File: src/rtl/serial_adder_pkg.sv
// Shared definitions for the bit-serial adder: FSM state type and default width.
package serial_adder_pkg;

  localparam int DEFAULT_WIDTH = 8;

  typedef enum logic [1:0] {
    IDLE = 2'd0,
    RUN  = 2'd1,
    DONE = 2'd2
  } state_t;

endpackage

File: src/rtl/fa_bit.sv
// One-bit full adder: the only arithmetic in the serial adder datapath.
module fa_bit (
  output logic sum,
  output logic carry,
  input  logic x,
  input  logic y,
  input  logic ci
);

  assign sum   = x ^ y ^ ci;
  assign carry = (x & y) | (x & ci) | (y & ci);

endmodule

File: src/rtl/serial_adder.sv
// Bit-serial adder: captures two WIDTH-bit operands and a carry-in on start,
// then adds one bit per clock (LSB first) through a single full adder.
// {c_out, s} is updated once, on the last RUN cycle, and done pulses for one
// cycle. Optional build macro SERIAL_ADDER_SUB_EN adds a 'sub' port selecting
// a - b - c_in (c_out = 1 means no borrow).
module serial_adder
  import serial_adder_pkg::*;
#(
  parameter int WIDTH = DEFAULT_WIDTH
) (
  input  logic             clk,
  input  logic             rst,
  input  logic             start,
  input  logic [WIDTH-1:0] a,
  input  logic [WIDTH-1:0] b,
  input  logic             c_in,
`ifdef SERIAL_ADDER_SUB_EN
  input  logic             sub,
`endif
  output logic [WIDTH-1:0] s,
  output logic             c_out,
  output logic             busy,
  output logic             done
);

  // Counter must be able to represent WIDTH itself.
  localparam int            CW   = $clog2(WIDTH + 1);
  localparam logic [CW-1:0] LAST = CW'(WIDTH - 1);

  state_t           state;
  logic [CW-1:0]    cnt;
  logic             carry_q;
  logic [WIDTH-1:0] a_sh;
  logic [WIDTH-1:0] b_sh;
  logic [WIDTH-1:0] acc;
  logic [WIDTH-1:0] acc_next;
  logic [WIDTH-1:0] b_load;
  logic             c_load;
  logic             fa_sum;
  logic             fa_carry;

  // Choose the B operand and initial carry captured on start (inverted for subtract).
  // NOTE: every always_comb output gets a default first, so no path can infer a latch.
  always_comb begin
    b_load = b;
    c_load = c_in;
`ifdef SERIAL_ADDER_SUB_EN
    if (sub) begin
      b_load = ~b;
      c_load = ~c_in;
    end
`endif
  end

  fa_bit u_fa (
    .sum   (fa_sum),
    .carry (fa_carry),
    .x     (a_sh[0]),
    .y     (b_sh[0]),
    .ci    (carry_q)
  );

  // The new sum bit enters at the MSB; after WIDTH shifts the LSB of the
  // result sits at bit 0.
  assign acc_next = (acc >> 1) | (WIDTH'(fa_sum) << (WIDTH - 1));

  // FSM and datapath registers; s/c_out only change on the final RUN cycle.
  // NOTE: sequential state uses non-blocking assignments so all registers
  // update from the same pre-edge values.
  always_ff @(posedge clk) begin
    if (rst) begin
      // NOTE: the shift registers are reset too, so every flop in this block
      // has a known value after reset.
      state   <= IDLE;
      cnt     <= '0;
      carry_q <= 1'b0;
      a_sh    <= '0;
      b_sh    <= '0;
      acc     <= '0;
      s       <= '0;
      c_out   <= 1'b0;
    end else begin
      case (state)
        IDLE, DONE: begin
          if (start) begin
            a_sh    <= a;
            b_sh    <= b_load;
            carry_q <= c_load;
            cnt     <= '0;
            state   <= RUN;
          end else begin
            state <= IDLE;
          end
        end
        RUN: begin
          a_sh    <= a_sh >> 1;
          b_sh    <= b_sh >> 1;
          carry_q <= fa_carry;
          acc     <= acc_next;
          cnt     <= cnt + CW'(1);
          if (cnt == LAST) begin
            s     <= acc_next;
            c_out <= fa_carry;
            state <= DONE;
          end
        end
        default: state <= IDLE;
      endcase
    end
  end

  assign busy = (state == RUN);
  assign done = (state == DONE);

endmodule

File: config.mk
export PLATFORM = asap7
export DESIGN_NAME = serial_adder
export DESIGN_NICKNAME = d
export VERILOG_FILES = /design/src/rtl/serial_adder_pkg.sv /design/src/rtl/fa_bit.sv /design/src/rtl/serial_adder.sv
export SDC_FILE = /design/constraint.sdc
export NUM_CORES = 1
export LEC_CHECK = 0
export BUFFER_PORTS_ARGS = -buffer_cell BUFx2_ASAP7_75t_R
export CAP_MARGIN = 5
export CORE_UTILIZATION = 45
export CORNER = WC
export DETAILED_ROUTE_END_ITERATION = 8
export GPL_TIMING_DRIVEN = 0
export HOLD_SLACK_MARGIN = 15.0
export PLACE_DENSITY = 0.68
export SLEW_MARGIN = 20
export SYNTH_ARGS = -nofsm -noshare
export SYNTH_HDL_FRONTEND = slang
export SYNTH_SLANG_ARGS = --single-unit
File: constraint.sdc
# times in ps, capacitances in fF
create_clock -name clk -period 420 [get_ports clk]
set_input_delay 105 -clock clk [delete_from_list [all_inputs] [get_ports clk]]
set_output_delay 105 -clock clk [all_outputs]
set_load 2 [all_outputs]
==> results of run 1 <==
==> worst paths after layout <==
| kind | start | slack, ps | cells after the start | to |
|---|---|---|---|---|
| setup / recovery | state[0] | 17 | 4 | busy |
| hold / removal | rst | 39 | 2 | cnt[2] |
| setup reg to reg | state[0] | 46 | 7 | carry_q |
| hold reg to reg | c_out | 92 | 2 | c_out |
==> metrics by stage <==
| stage | utilization, % | setup slack, ps | total power [W] | cell area (µm²) | instances |
|---|---|---|---|---|---|
| after global routing | 55.6 | -0.895 | 0.000177 | 32.7 | 314 |
| final | 55.6 | 16.9 | 0.000171 | 32.7 | 314 |
| after floorplan | - | 74.0 | 0.000121 | 27.6 | 213 |
| after detailed placement | 53.2 | 38.5 | 0.000126 | 31.3 | 298 |
| after global placement | 53.2 | 39.7 | 0.000126 | 31.3 | 298 |
| after CTS | 54.8 | 0.933 | 0.000171 | 32.2 | 309 |
==> cell type report <==
type / count / area (µm²) / area share [%]
timing repair buffer: 37 / 2.71 / 8.30
tap: 56 / 1.63 / 5.00
inverter: 38 / 1.76 / 5.40
multi-input combinational: 108 / 11.2 / 34.3
clock buffer: 8 / 0.714 / 2.19
buffer: 28 / 3.27 / 9.99
sequential: 39 / 11.4 / 34.8
==> repair_timing <==
| item | 4_1_cts | 5_1_grt |
|---|---|---|
| endpoints found under the setup margin | 2 | 2 |
| gates resized for setup | 0 | 3 |
| pin swaps | 1 | 0 |
| hold buffers | 0 | 0 |
| setup buffers | 3 | 5 |
| endpoints found under the hold margin | 0 | 0 |
==> power by group <==
group          leakage [nW]  internal [W]   total, W  switching, W
clock                  10.8     0.0000209  0.0000472     0.0000263
combinational           347     0.0000148  0.0000284     0.0000133
sequential              103     0.0000919  0.0000955    0.00000353
==> state kept, by name, summed over array words and instances (netlist names) <==
register,flops
s,8
b_sh,8
c_out,1
acc,7
cnt,4
state,2
a_sh,8
carry_q,1
==> logic make-up (layout without fill, tap and decap cells) <==
family | after synthesis | count (layout) | share of synthesized area (%)
compound gates | 53 | 53 | 21.1
xor+xnor | 1 | 1 | 0.582
fa+ha+maj | 1 | 1 | 0.741
buf+inv | 66 | 111 | 18.0
flops | 39 | 39 | 41.3
simple gates | 53 | 53 | 18.3
==> cells in the mapped netlist <==
cell and number:
BUFx2_ASAP7_75t_R 14, INVx1_ASAP7_75t_R 36, INVx3_ASAP7_75t_R 1, AND5x2_ASAP7_75t_R 1, INVx5_ASAP7_75t_R 1, OR5x2_ASAP7_75t_R 1, OA21x2_ASAP7_75t_R 19, AND3x1_ASAP7_75t_R 2
DFFHQNx1_ASAP7_75t_R 39, BUFx6f_ASAP7_75t_R 10, OR3x1_ASAP7_75t_R 2, XNOR2x2_ASAP7_75t_R 1, AOI21x1_ASAP7_75t_R 1, NAND2x1_ASAP7_75t_R 18, OA211x2_ASAP7_75t_R 15, FAx1_ASAP7_75t_R 1
NOR2x1_ASAP7_75t_R 20, OR4x1_ASAP7_75t_R 2, AO21x1_ASAP7_75t_R 3, BUFx3_ASAP7_75t_R 1, BUFx4f_ASAP7_75t_R 1, AO32x1_ASAP7_75t_R 15, NOR3x1_ASAP7_75t_R 1, NAND2x2_ASAP7_75t_R 1
BUFx12f_ASAP7_75t_R 2, AND2x2_ASAP7_75t_R 5
==> metal layers <==
metal	wire length (µm)	global-route usage, %
M6	0	0
M7	0	0
M5	25	2.91
M3	185	9.83
M2	198	13.6
M4	31	2.58
==> run metrics, run 1 <==
outcome=finished clean; DRC violation count after routing=0; wire per inst=1.41 µm; Power Dens Cells=5240 nW/µm²; final estimated routing congestion in global placement=0.513; buffers from clock root to sink, at most=2; placed wire-length estimate=315 µm; TritonCTS buffer count=5; worst skew pair latency=79 ps; remaining global-route overflow=0; mean area per synthesized cell=0.129 µm²; Fin Hold WS=39.3 ps; data required time of the critical path=315 ps; layout overhead on the synthesized area=18.6%; DR pass1 iterations=2; ratio of cells with drive above 1 in the final layout=45.7%; commonest non-fill, non-tap cell in the layout=BUFx2_ASAP7_75t_R; gate count after technology mapping=213; final worst path period share=96.0%; clock tree from TritonCTS=built; sequential fraction of the synthesis area=41.3%; Vias per Instance=5.78; Distinct cells, synth=26; number of max-slew violations in the final report=0; critical path startpoint category=register; area enclosed by the die boundary=96.5 µm²; Warnings, synthesis=1; most frequent cells in the layout=BUFx2_ASAP7_75t_R, DFFHQNx1_ASAP7_75t_R, INVx1_ASAP7_75t_R; clock-pin transition on the worst setup and hold timing paths=54 ps; hold violation count in the final report=0; total inserted antenna cells=0; via count of the first global-routing pass=1709; slew at the pin closest to its max-slew limit=104 ps; Seq cells post-synth=39; highest clock rate=2480 MHz; area of the placeable core=58.8 µm²; Worst Path Buf+Inv=3; Post-Route WL=442 µm; longest individual stage delay on the worst path=108 ps; die extent in x=9.83 µm; total vias in the final route=1815; count of fill cells added during filler insertion=315; cell type group with the largest total delay on the critical path=flip-flops; sum of negative setup slack=0 ps; maximum VDD drop=1330 µV; num ports=31; type of the worst min-delay path=in -> reg; ordered list of cells on the worst path=INVx5 > NAND2x2 > INVx4 > BUFx2; global-route wire length before repair=725 µm; Critical Path End Type=primary output; post-synthesis instance area=27.6 µm²; static leakage power=461 nW; Die H=9.83 µm; minimum clock period=403 ps; slew margin rel.=67.5%; final setup violation count=0; H-tree depth=2; Final #Nets=278; pin count of the biggest net entering global routing=12; area share of the leading cell type in the synthesized netlist=41.3%; post-synth top area cell=DFFHQNx1_ASAP7_75t_R; syn nets=234; initial core utilization=46.9%; Sinks on Clock Net=39; Port Buffer Count=29; remaining number of nets flagged by the antenna check after routing=0; cell with the largest stage delay on the worst path=DFFHQNx1_ASAP7_75t_R; largest clock skew in the final design=9.34 ps; GRT Overall Usage=5.83%; worst-path fanout max=9; number of violations reported at the end of detailed-routing iteration 0=36; Synth area leaders=DFFHQNx1_ASAP7_75t_R, OA21x2_ASAP7_75t_R, NOR2x1_ASAP7_75t_R, AO32x1_ASAP7_75t_R, OA211x2_ASAP7_75t_R; data arrival time of the critical path=298 ps; number of maximum-capacitance constraint violations=0; standard-cell rows=28; CTS root buffer=BUFx2_ASAP7_75t_R; start-to-end type of the worst setup path=reg -> out
Power figures use the tool's default switching activity.
==> inputs of run 2 (changes only) <==
Settings changed: CELL_PAD_IN_SITES_DETAIL_PLACEMENT from default to 0, CELL_PAD_IN_SITES_GLOBAL_PLACEMENT from default to 1, CORE_UTILIZATION 45 to 25, PLACE_DENSITY 0.68 to 0.52.
==> run metrics, run 2 (synthesis gave the netlist of run 1 again) <==
outcome=finished clean; Post-Route WL=512 µm; hold violation count in the final report=0; total inserted antenna cells=0; Die H=12.5 µm; DP Worst Slack=37.2 ps; commonest non-fill, non-tap cell in the layout=BUFx2_ASAP7_75t_R; pin count of the biggest net entering global routing=11; ordered list of cells on the worst path=BUFx2 > AND2x2 > BUFx2; highest clock rate=2470 MHz; clock-pin transition on the worst setup and hold timing paths=52 ps; static leakage power=454 nW; standard-cell rows=38; area of the placeable core=107 µm²; Sinks on Clock Net=39; Power Dens Cells=4910 nW/µm²; Final WS setup=15.7 ps; layout overhead on the synthesized area=19.2%; final setup violation count=0; largest clock skew in the final design=6.52 ps; data required time of the critical path=315 ps; sum of M3 wire segment lengths after detailed routing=233 µm; placed wire-length estimate=361 µm; number of violations reported at the end of detailed-routing iteration 0=48; Final #Nets=276; Switching Fraction=26.7%; DRC violation count after routing=0; wire per inst=1.55 µm; # hold bufs at CTS=0; count of fill cells added during filler insertion=525; worst reg-to-reg path cell count=7; maximum VDD drop=1390 µV; initial core utilization=25.8%; minimum clock period=404 ps; CTS root buffer=BUFx2_ASAP7_75t_R; slew at the pin closest to its max-slew limit=97.0 ps; type of the worst min-delay path=in -> reg; slew margin rel.=69.7%; Comb pwr share=17.4%; sum of negative setup slack=0 ps; Port Buffer Count=29; H-tree depth=2; routed length on M4=38 µm; critical path startpoint category=register; final estimated routing congestion in global placement=0.506; cell type group with the largest total delay on the critical path=flip-flops; buffers from clock root to sink, at most=2; worst skew pair latency=78 ps; via count of the first global-routing pass=1758; clock tree from TritonCTS=built; start-to-end type of the worst setup path=reg -> out; number of max-slew violations in the final report=0; Vias per Instance=5.46; GRT Overall Usage=4.29%; Sw Pwr=0.0000430 W; Most common cell on crit path=BUFx2_ASAP7_75t_R; area enclosed by the die boundary=156 µm²; most frequent cells in the layout=BUFx2_ASAP7_75t_R, DFFHQNx1_ASAP7_75t_R, INVx1_ASAP7_75t_R; hold-critical path depth=2; die extent in x=12.5 µm; Clock power frac=23.3%; DR pass1 iterations=2; data arrival time of the critical path=299 ps; ratio of cells with drive above 1 in the final layout=44.9%; remaining number of nets flagged by the antenna check after routing=0; cell with the largest stage delay on the worst path=DFFHQNx1_ASAP7_75t_R; remaining global-route overflow=0; path length in cells of the critical path=3; TritonCTS buffer count=5; unrepaired setup endpoints after global routing=no; total vias in the final route=1803; Worst Path Buf+Inv=2; M2 routed wirelength after detailed routing=227 µm; worst-path fanout max=4; registers with the most flip-flops=a_sh (8), b_sh (8), s (8); Power Internal=0.000118 W; final worst path period share=96.3%; number of maximum-capacitance constraint violations=0; Critical Path End Type=primary output; num ports=31; register share of total power=59.3%; global-route wire length before repair=825 µm; longest individual stage delay on the worst path=109 ps
==> run 2: cell count changes in the layout (fill, tap and decap cells not counted) <==
cell,previous run,this run
BUFx10_ASAP7_75t_R,1,0
BUFx2_ASAP7_75t_R,57,54
==> run 2: worst paths after layout <==
path | from | to | slack [ps]
worst min register to register | c_out | c_out | 99
worst min-delay path | rst | cnt[0] | 42
worst max-delay path | state[0] | done | 16
worst max register to register | state[0] | b_sh[6] | 41
==> run 2: worst reg2reg max path: cells and delay by family, from the launching register on <==
kind,cells,stage delay [ps]
flip-flops,1,109
AND/OR/NAND/NOR,2,55
AO/OA/AOI/OAI,2,69
buffers and inverters,3,127
==> run 2: power by group through the flow <==
stage | clock network (W) | registers (W) | logic (W)
floorplan | 0 | 0.0000990 | 0.0000222
CTS | 0.0000397 | 0.0000956 | 0.0000280
detailed placement | 0 | 0.0000994 | 0.0000272
finish | 0.0000376 | 0.0000955 | 0.0000281
global placement | 0 | 0.0000994 | 0.0000274
global route | 0.0000422 | 0.0000960 | 0.0000300
==> run 2: stage by stage <==
step	total power, W	hold WS [ps]	area (µm²)	utilization, %	instances
final	0.000161	42.4	32.8	30.7	330
after global placement	0.000127	99.4	31.9	29.8	318
after CTS	0.000163	38.1	32.6	30.5	327
after global routing	0.000168	33.6	32.8	30.7	330
after detailed placement	0.000127	98.3	31.9	29.8	318
after floorplan	0.000121	88.7	27.6	-	213
==> run 2: timing repair <==
item                                    in CTS  in global routing
pin swaps                                    1                  0
setup buffers                                3                  3
gates resized for setup                      2                  1
endpoints found under the setup margin       2                  2
==> run 2: layout make-up <==
cell class / count / area (µm²) / share of cell area, %
plain buffers: 28 / 3.27 / 9.94
clock buffers: 6 / 0.437 / 1.33
inverters: 38 / 1.76 / 5.37
multi-input cells: 108 / 11.2 / 34.2
flip-flops and latches: 39 / 11.4 / 34.6
well taps: 76 / 2.22 / 6.75
repair buffers: 35 / 2.57 / 7.81
==> run 2: layer usage <==
metal | global-route usage (%) | part of all wire (%)
M2 | 9.62 | 44
M3 | 8.09 | 46
M4 | 2.07 | 7.4
M5 | 1.22 | 2.5
M6 | 0 | 0
M7 | 0 | 0
==> inputs of run 3 (changes only) <==
Settings changed: CORE_ASPECT_RATIO from default to 1.1, PLACE_DENSITY 0.52 to default, PLACE_DENSITY_LB_ADDON from default to 0.1.
==> run metrics, run 3 (synthesis gave the netlist of run 1 again) <==
most frequent cells in the layout=BUFx2_ASAP7_75t_R, DFFHQNx1_ASAP7_75t_R, INVx1_ASAP7_75t_R; DP Worst Slack=37.1 ps; layout overhead on the synthesized area=21.6%; area of the multi-input gates=11.2 µm²; pin count of the biggest net entering global routing=14; slew at the pin closest to its max-slew limit=117 ps; hold violation count in the final report=0; worst-path fanout max=4; type of the worst min-delay path=in -> reg; DRC violation count after routing=0; Power Dens Cells=5740 nW/µm²; placed wire-length estimate=376 µm; minimum clock period=406 ps; start-to-end type of the worst setup path=reg -> out; area taken by flip-flops and latches=11.4 µm²; number of max-slew violations in the final report=0; H-tree depth=2; final worst path period share=96.8%; initial core utilization=25.7%; Switching Fraction=25.2%; unrepaired setup endpoints after global routing=no; number of maximum-capacitance constraint violations=0; global-route wire length before repair=841 µm; remaining global-route overflow=0; num ports=31; DR pass1 iterations=3; maximum VDD drop=1500 µV; clock-pin transition on the worst setup and hold timing paths=40 ps; Final #Nets=275; highest clock rate=2460 MHz; static leakage power=466 nW; data required time of the critical path=315 ps; total vias in the final route=1753; slew margin rel.=63.4%; wire per inst=1.59 µm; TritonCTS buffer count=5; die extent in x=12.0 µm; total inserted antenna cells=0; Comb pwr share=14.5%; area of the placeable core=107 µm²; via count of the first global-routing pass=1739; CTS root buffer=BUFx4_ASAP7_75t_R; # hold bufs at CTS=0; registers with the most flip-flops=a_sh (8), b_sh (8), s (8); worst skew pair latency=82 ps; buffers from clock root to sink, at most=2; Sinks on Clock Net=39; count of fill cells added during filler insertion=522; ratio of cells with drive above 1 in the final layout=45.1%; Vias per Instance=5.23; register share of total power=49.8%; Port Buffer Count=29; Final WS setup=13.5 ps; GRT Overall Usage=4.34%; data arrival time of the critical path=301 ps; Non-Filler Cell Area, Final=33.5 µm²; Sw Pwr=0.0000484 W; R2R Setup Slk=35 ps; outcome=finished clean; commonest non-fill, non-tap cell in the layout=BUFx2_ASAP7_75t_R; area enclosed by the die boundary=156 µm²; overall power of the completed layout=0.000192 W; Die H=13.0 µm; sum of negative setup slack=0 ps; Power Internal=0.000143 W; clock tree from TritonCTS=built; final estimated routing congestion in global placement=0.499; standard-cell rows=40; remaining number of nets flagged by the antenna check after routing=0; Clock power frac=35.7%; Post-Route WL=531 µm; critical path startpoint category=register; Critical Path End Type=primary output; final setup violation count=0; largest clock skew in the final design=4.89 ps; placement-stage cell area=32.0 µm²; number of violations reported at the end of detailed-routing iteration 0=41
[run 3: cell types whose count changed in the layout (fill, tap and decap cells not counted)]
cell	delta
BUFx2_ASAP7_75t_R	-6
BUFx4_ASAP7_75t_R	+5
INVx3_ASAP7_75t_R	+3
BUFx24_ASAP7_75t_R	+1
BUFx3_ASAP7_75t_R	-1
INVx4_ASAP7_75t_R	-1
[run 3: final cells by class]
type	instances	area share, %
clock buffer	6	2.83
tap	80	6.96
multi-input combinational	108	33.5
inverter	38	5.22
sequential	39	33.9
buffer	28	9.74
clock inverter	2	0.435
timing repair buffer	34	7.39
[run 3: power by group through the flow]
stage | combinational, W | clock, W | sequential [W]
after floorplan | 0.0000222 | 0 | 0.0000990
after global placement | 0.0000277 | 0 | 0.0000994
final | 0.0000279 | 0.0000687 | 0.0000957
after CTS | 0.0000284 | 0.0000705 | 0.0000957
after detailed placement | 0.0000275 | 0 | 0.0000995
after global routing | 0.0000297 | 0.0000737 | 0.0000960
[run 3: critical path, stage by stage, from the launching register on]
cell                  delay (ps)
DFFHQNx1_ASAP7_75t_R         106
BUFx2_ASAP7_75t_R             50
AND2x2_ASAP7_75t_R            32
BUFx2_ASAP7_75t_R             32
[run 3: what timing repair did]
item	in CTS	in global routing
pin swaps	1	0
gates resized for setup	1	1
setup buffers	4	1
setup endpoints to repair	2	2
[run 3: routing by layer]
metal	vias to the layer above	share of wire, %	GRT usage, %	routed length (µm)
M5	0	3.0	1.50	16
M3	56	48	8.76	254
M6	0	0	0	0
M2	916	44	9.20	233
M4	16	5.3	1.76	28
M1	765	-	-	-
M7	-	0	0	0
[run 3: path summary, 6_finish.rpt]
| kind | from | endpoint | cells past startpoint |
|---|---|---|---|
| worst max-delay path | state[0] | done | 3 |
| worst max register to register | state[0] | s[5] | 7 |
| worst min-delay path | rst | a_sh[7] | 2 |
| worst min register to register | c_out | c_out | 2 |
[run 3: stage by stage]
stage               utilization, %  hold slack (ps)  std cells
floorplan                        -             88.7        213
global placement              29.8              100        322
detailed placement            29.8             97.5        322
CTS                           31.1             40.1        334
global route                  31.2             38.8        335
finish                        31.2             42.1        335
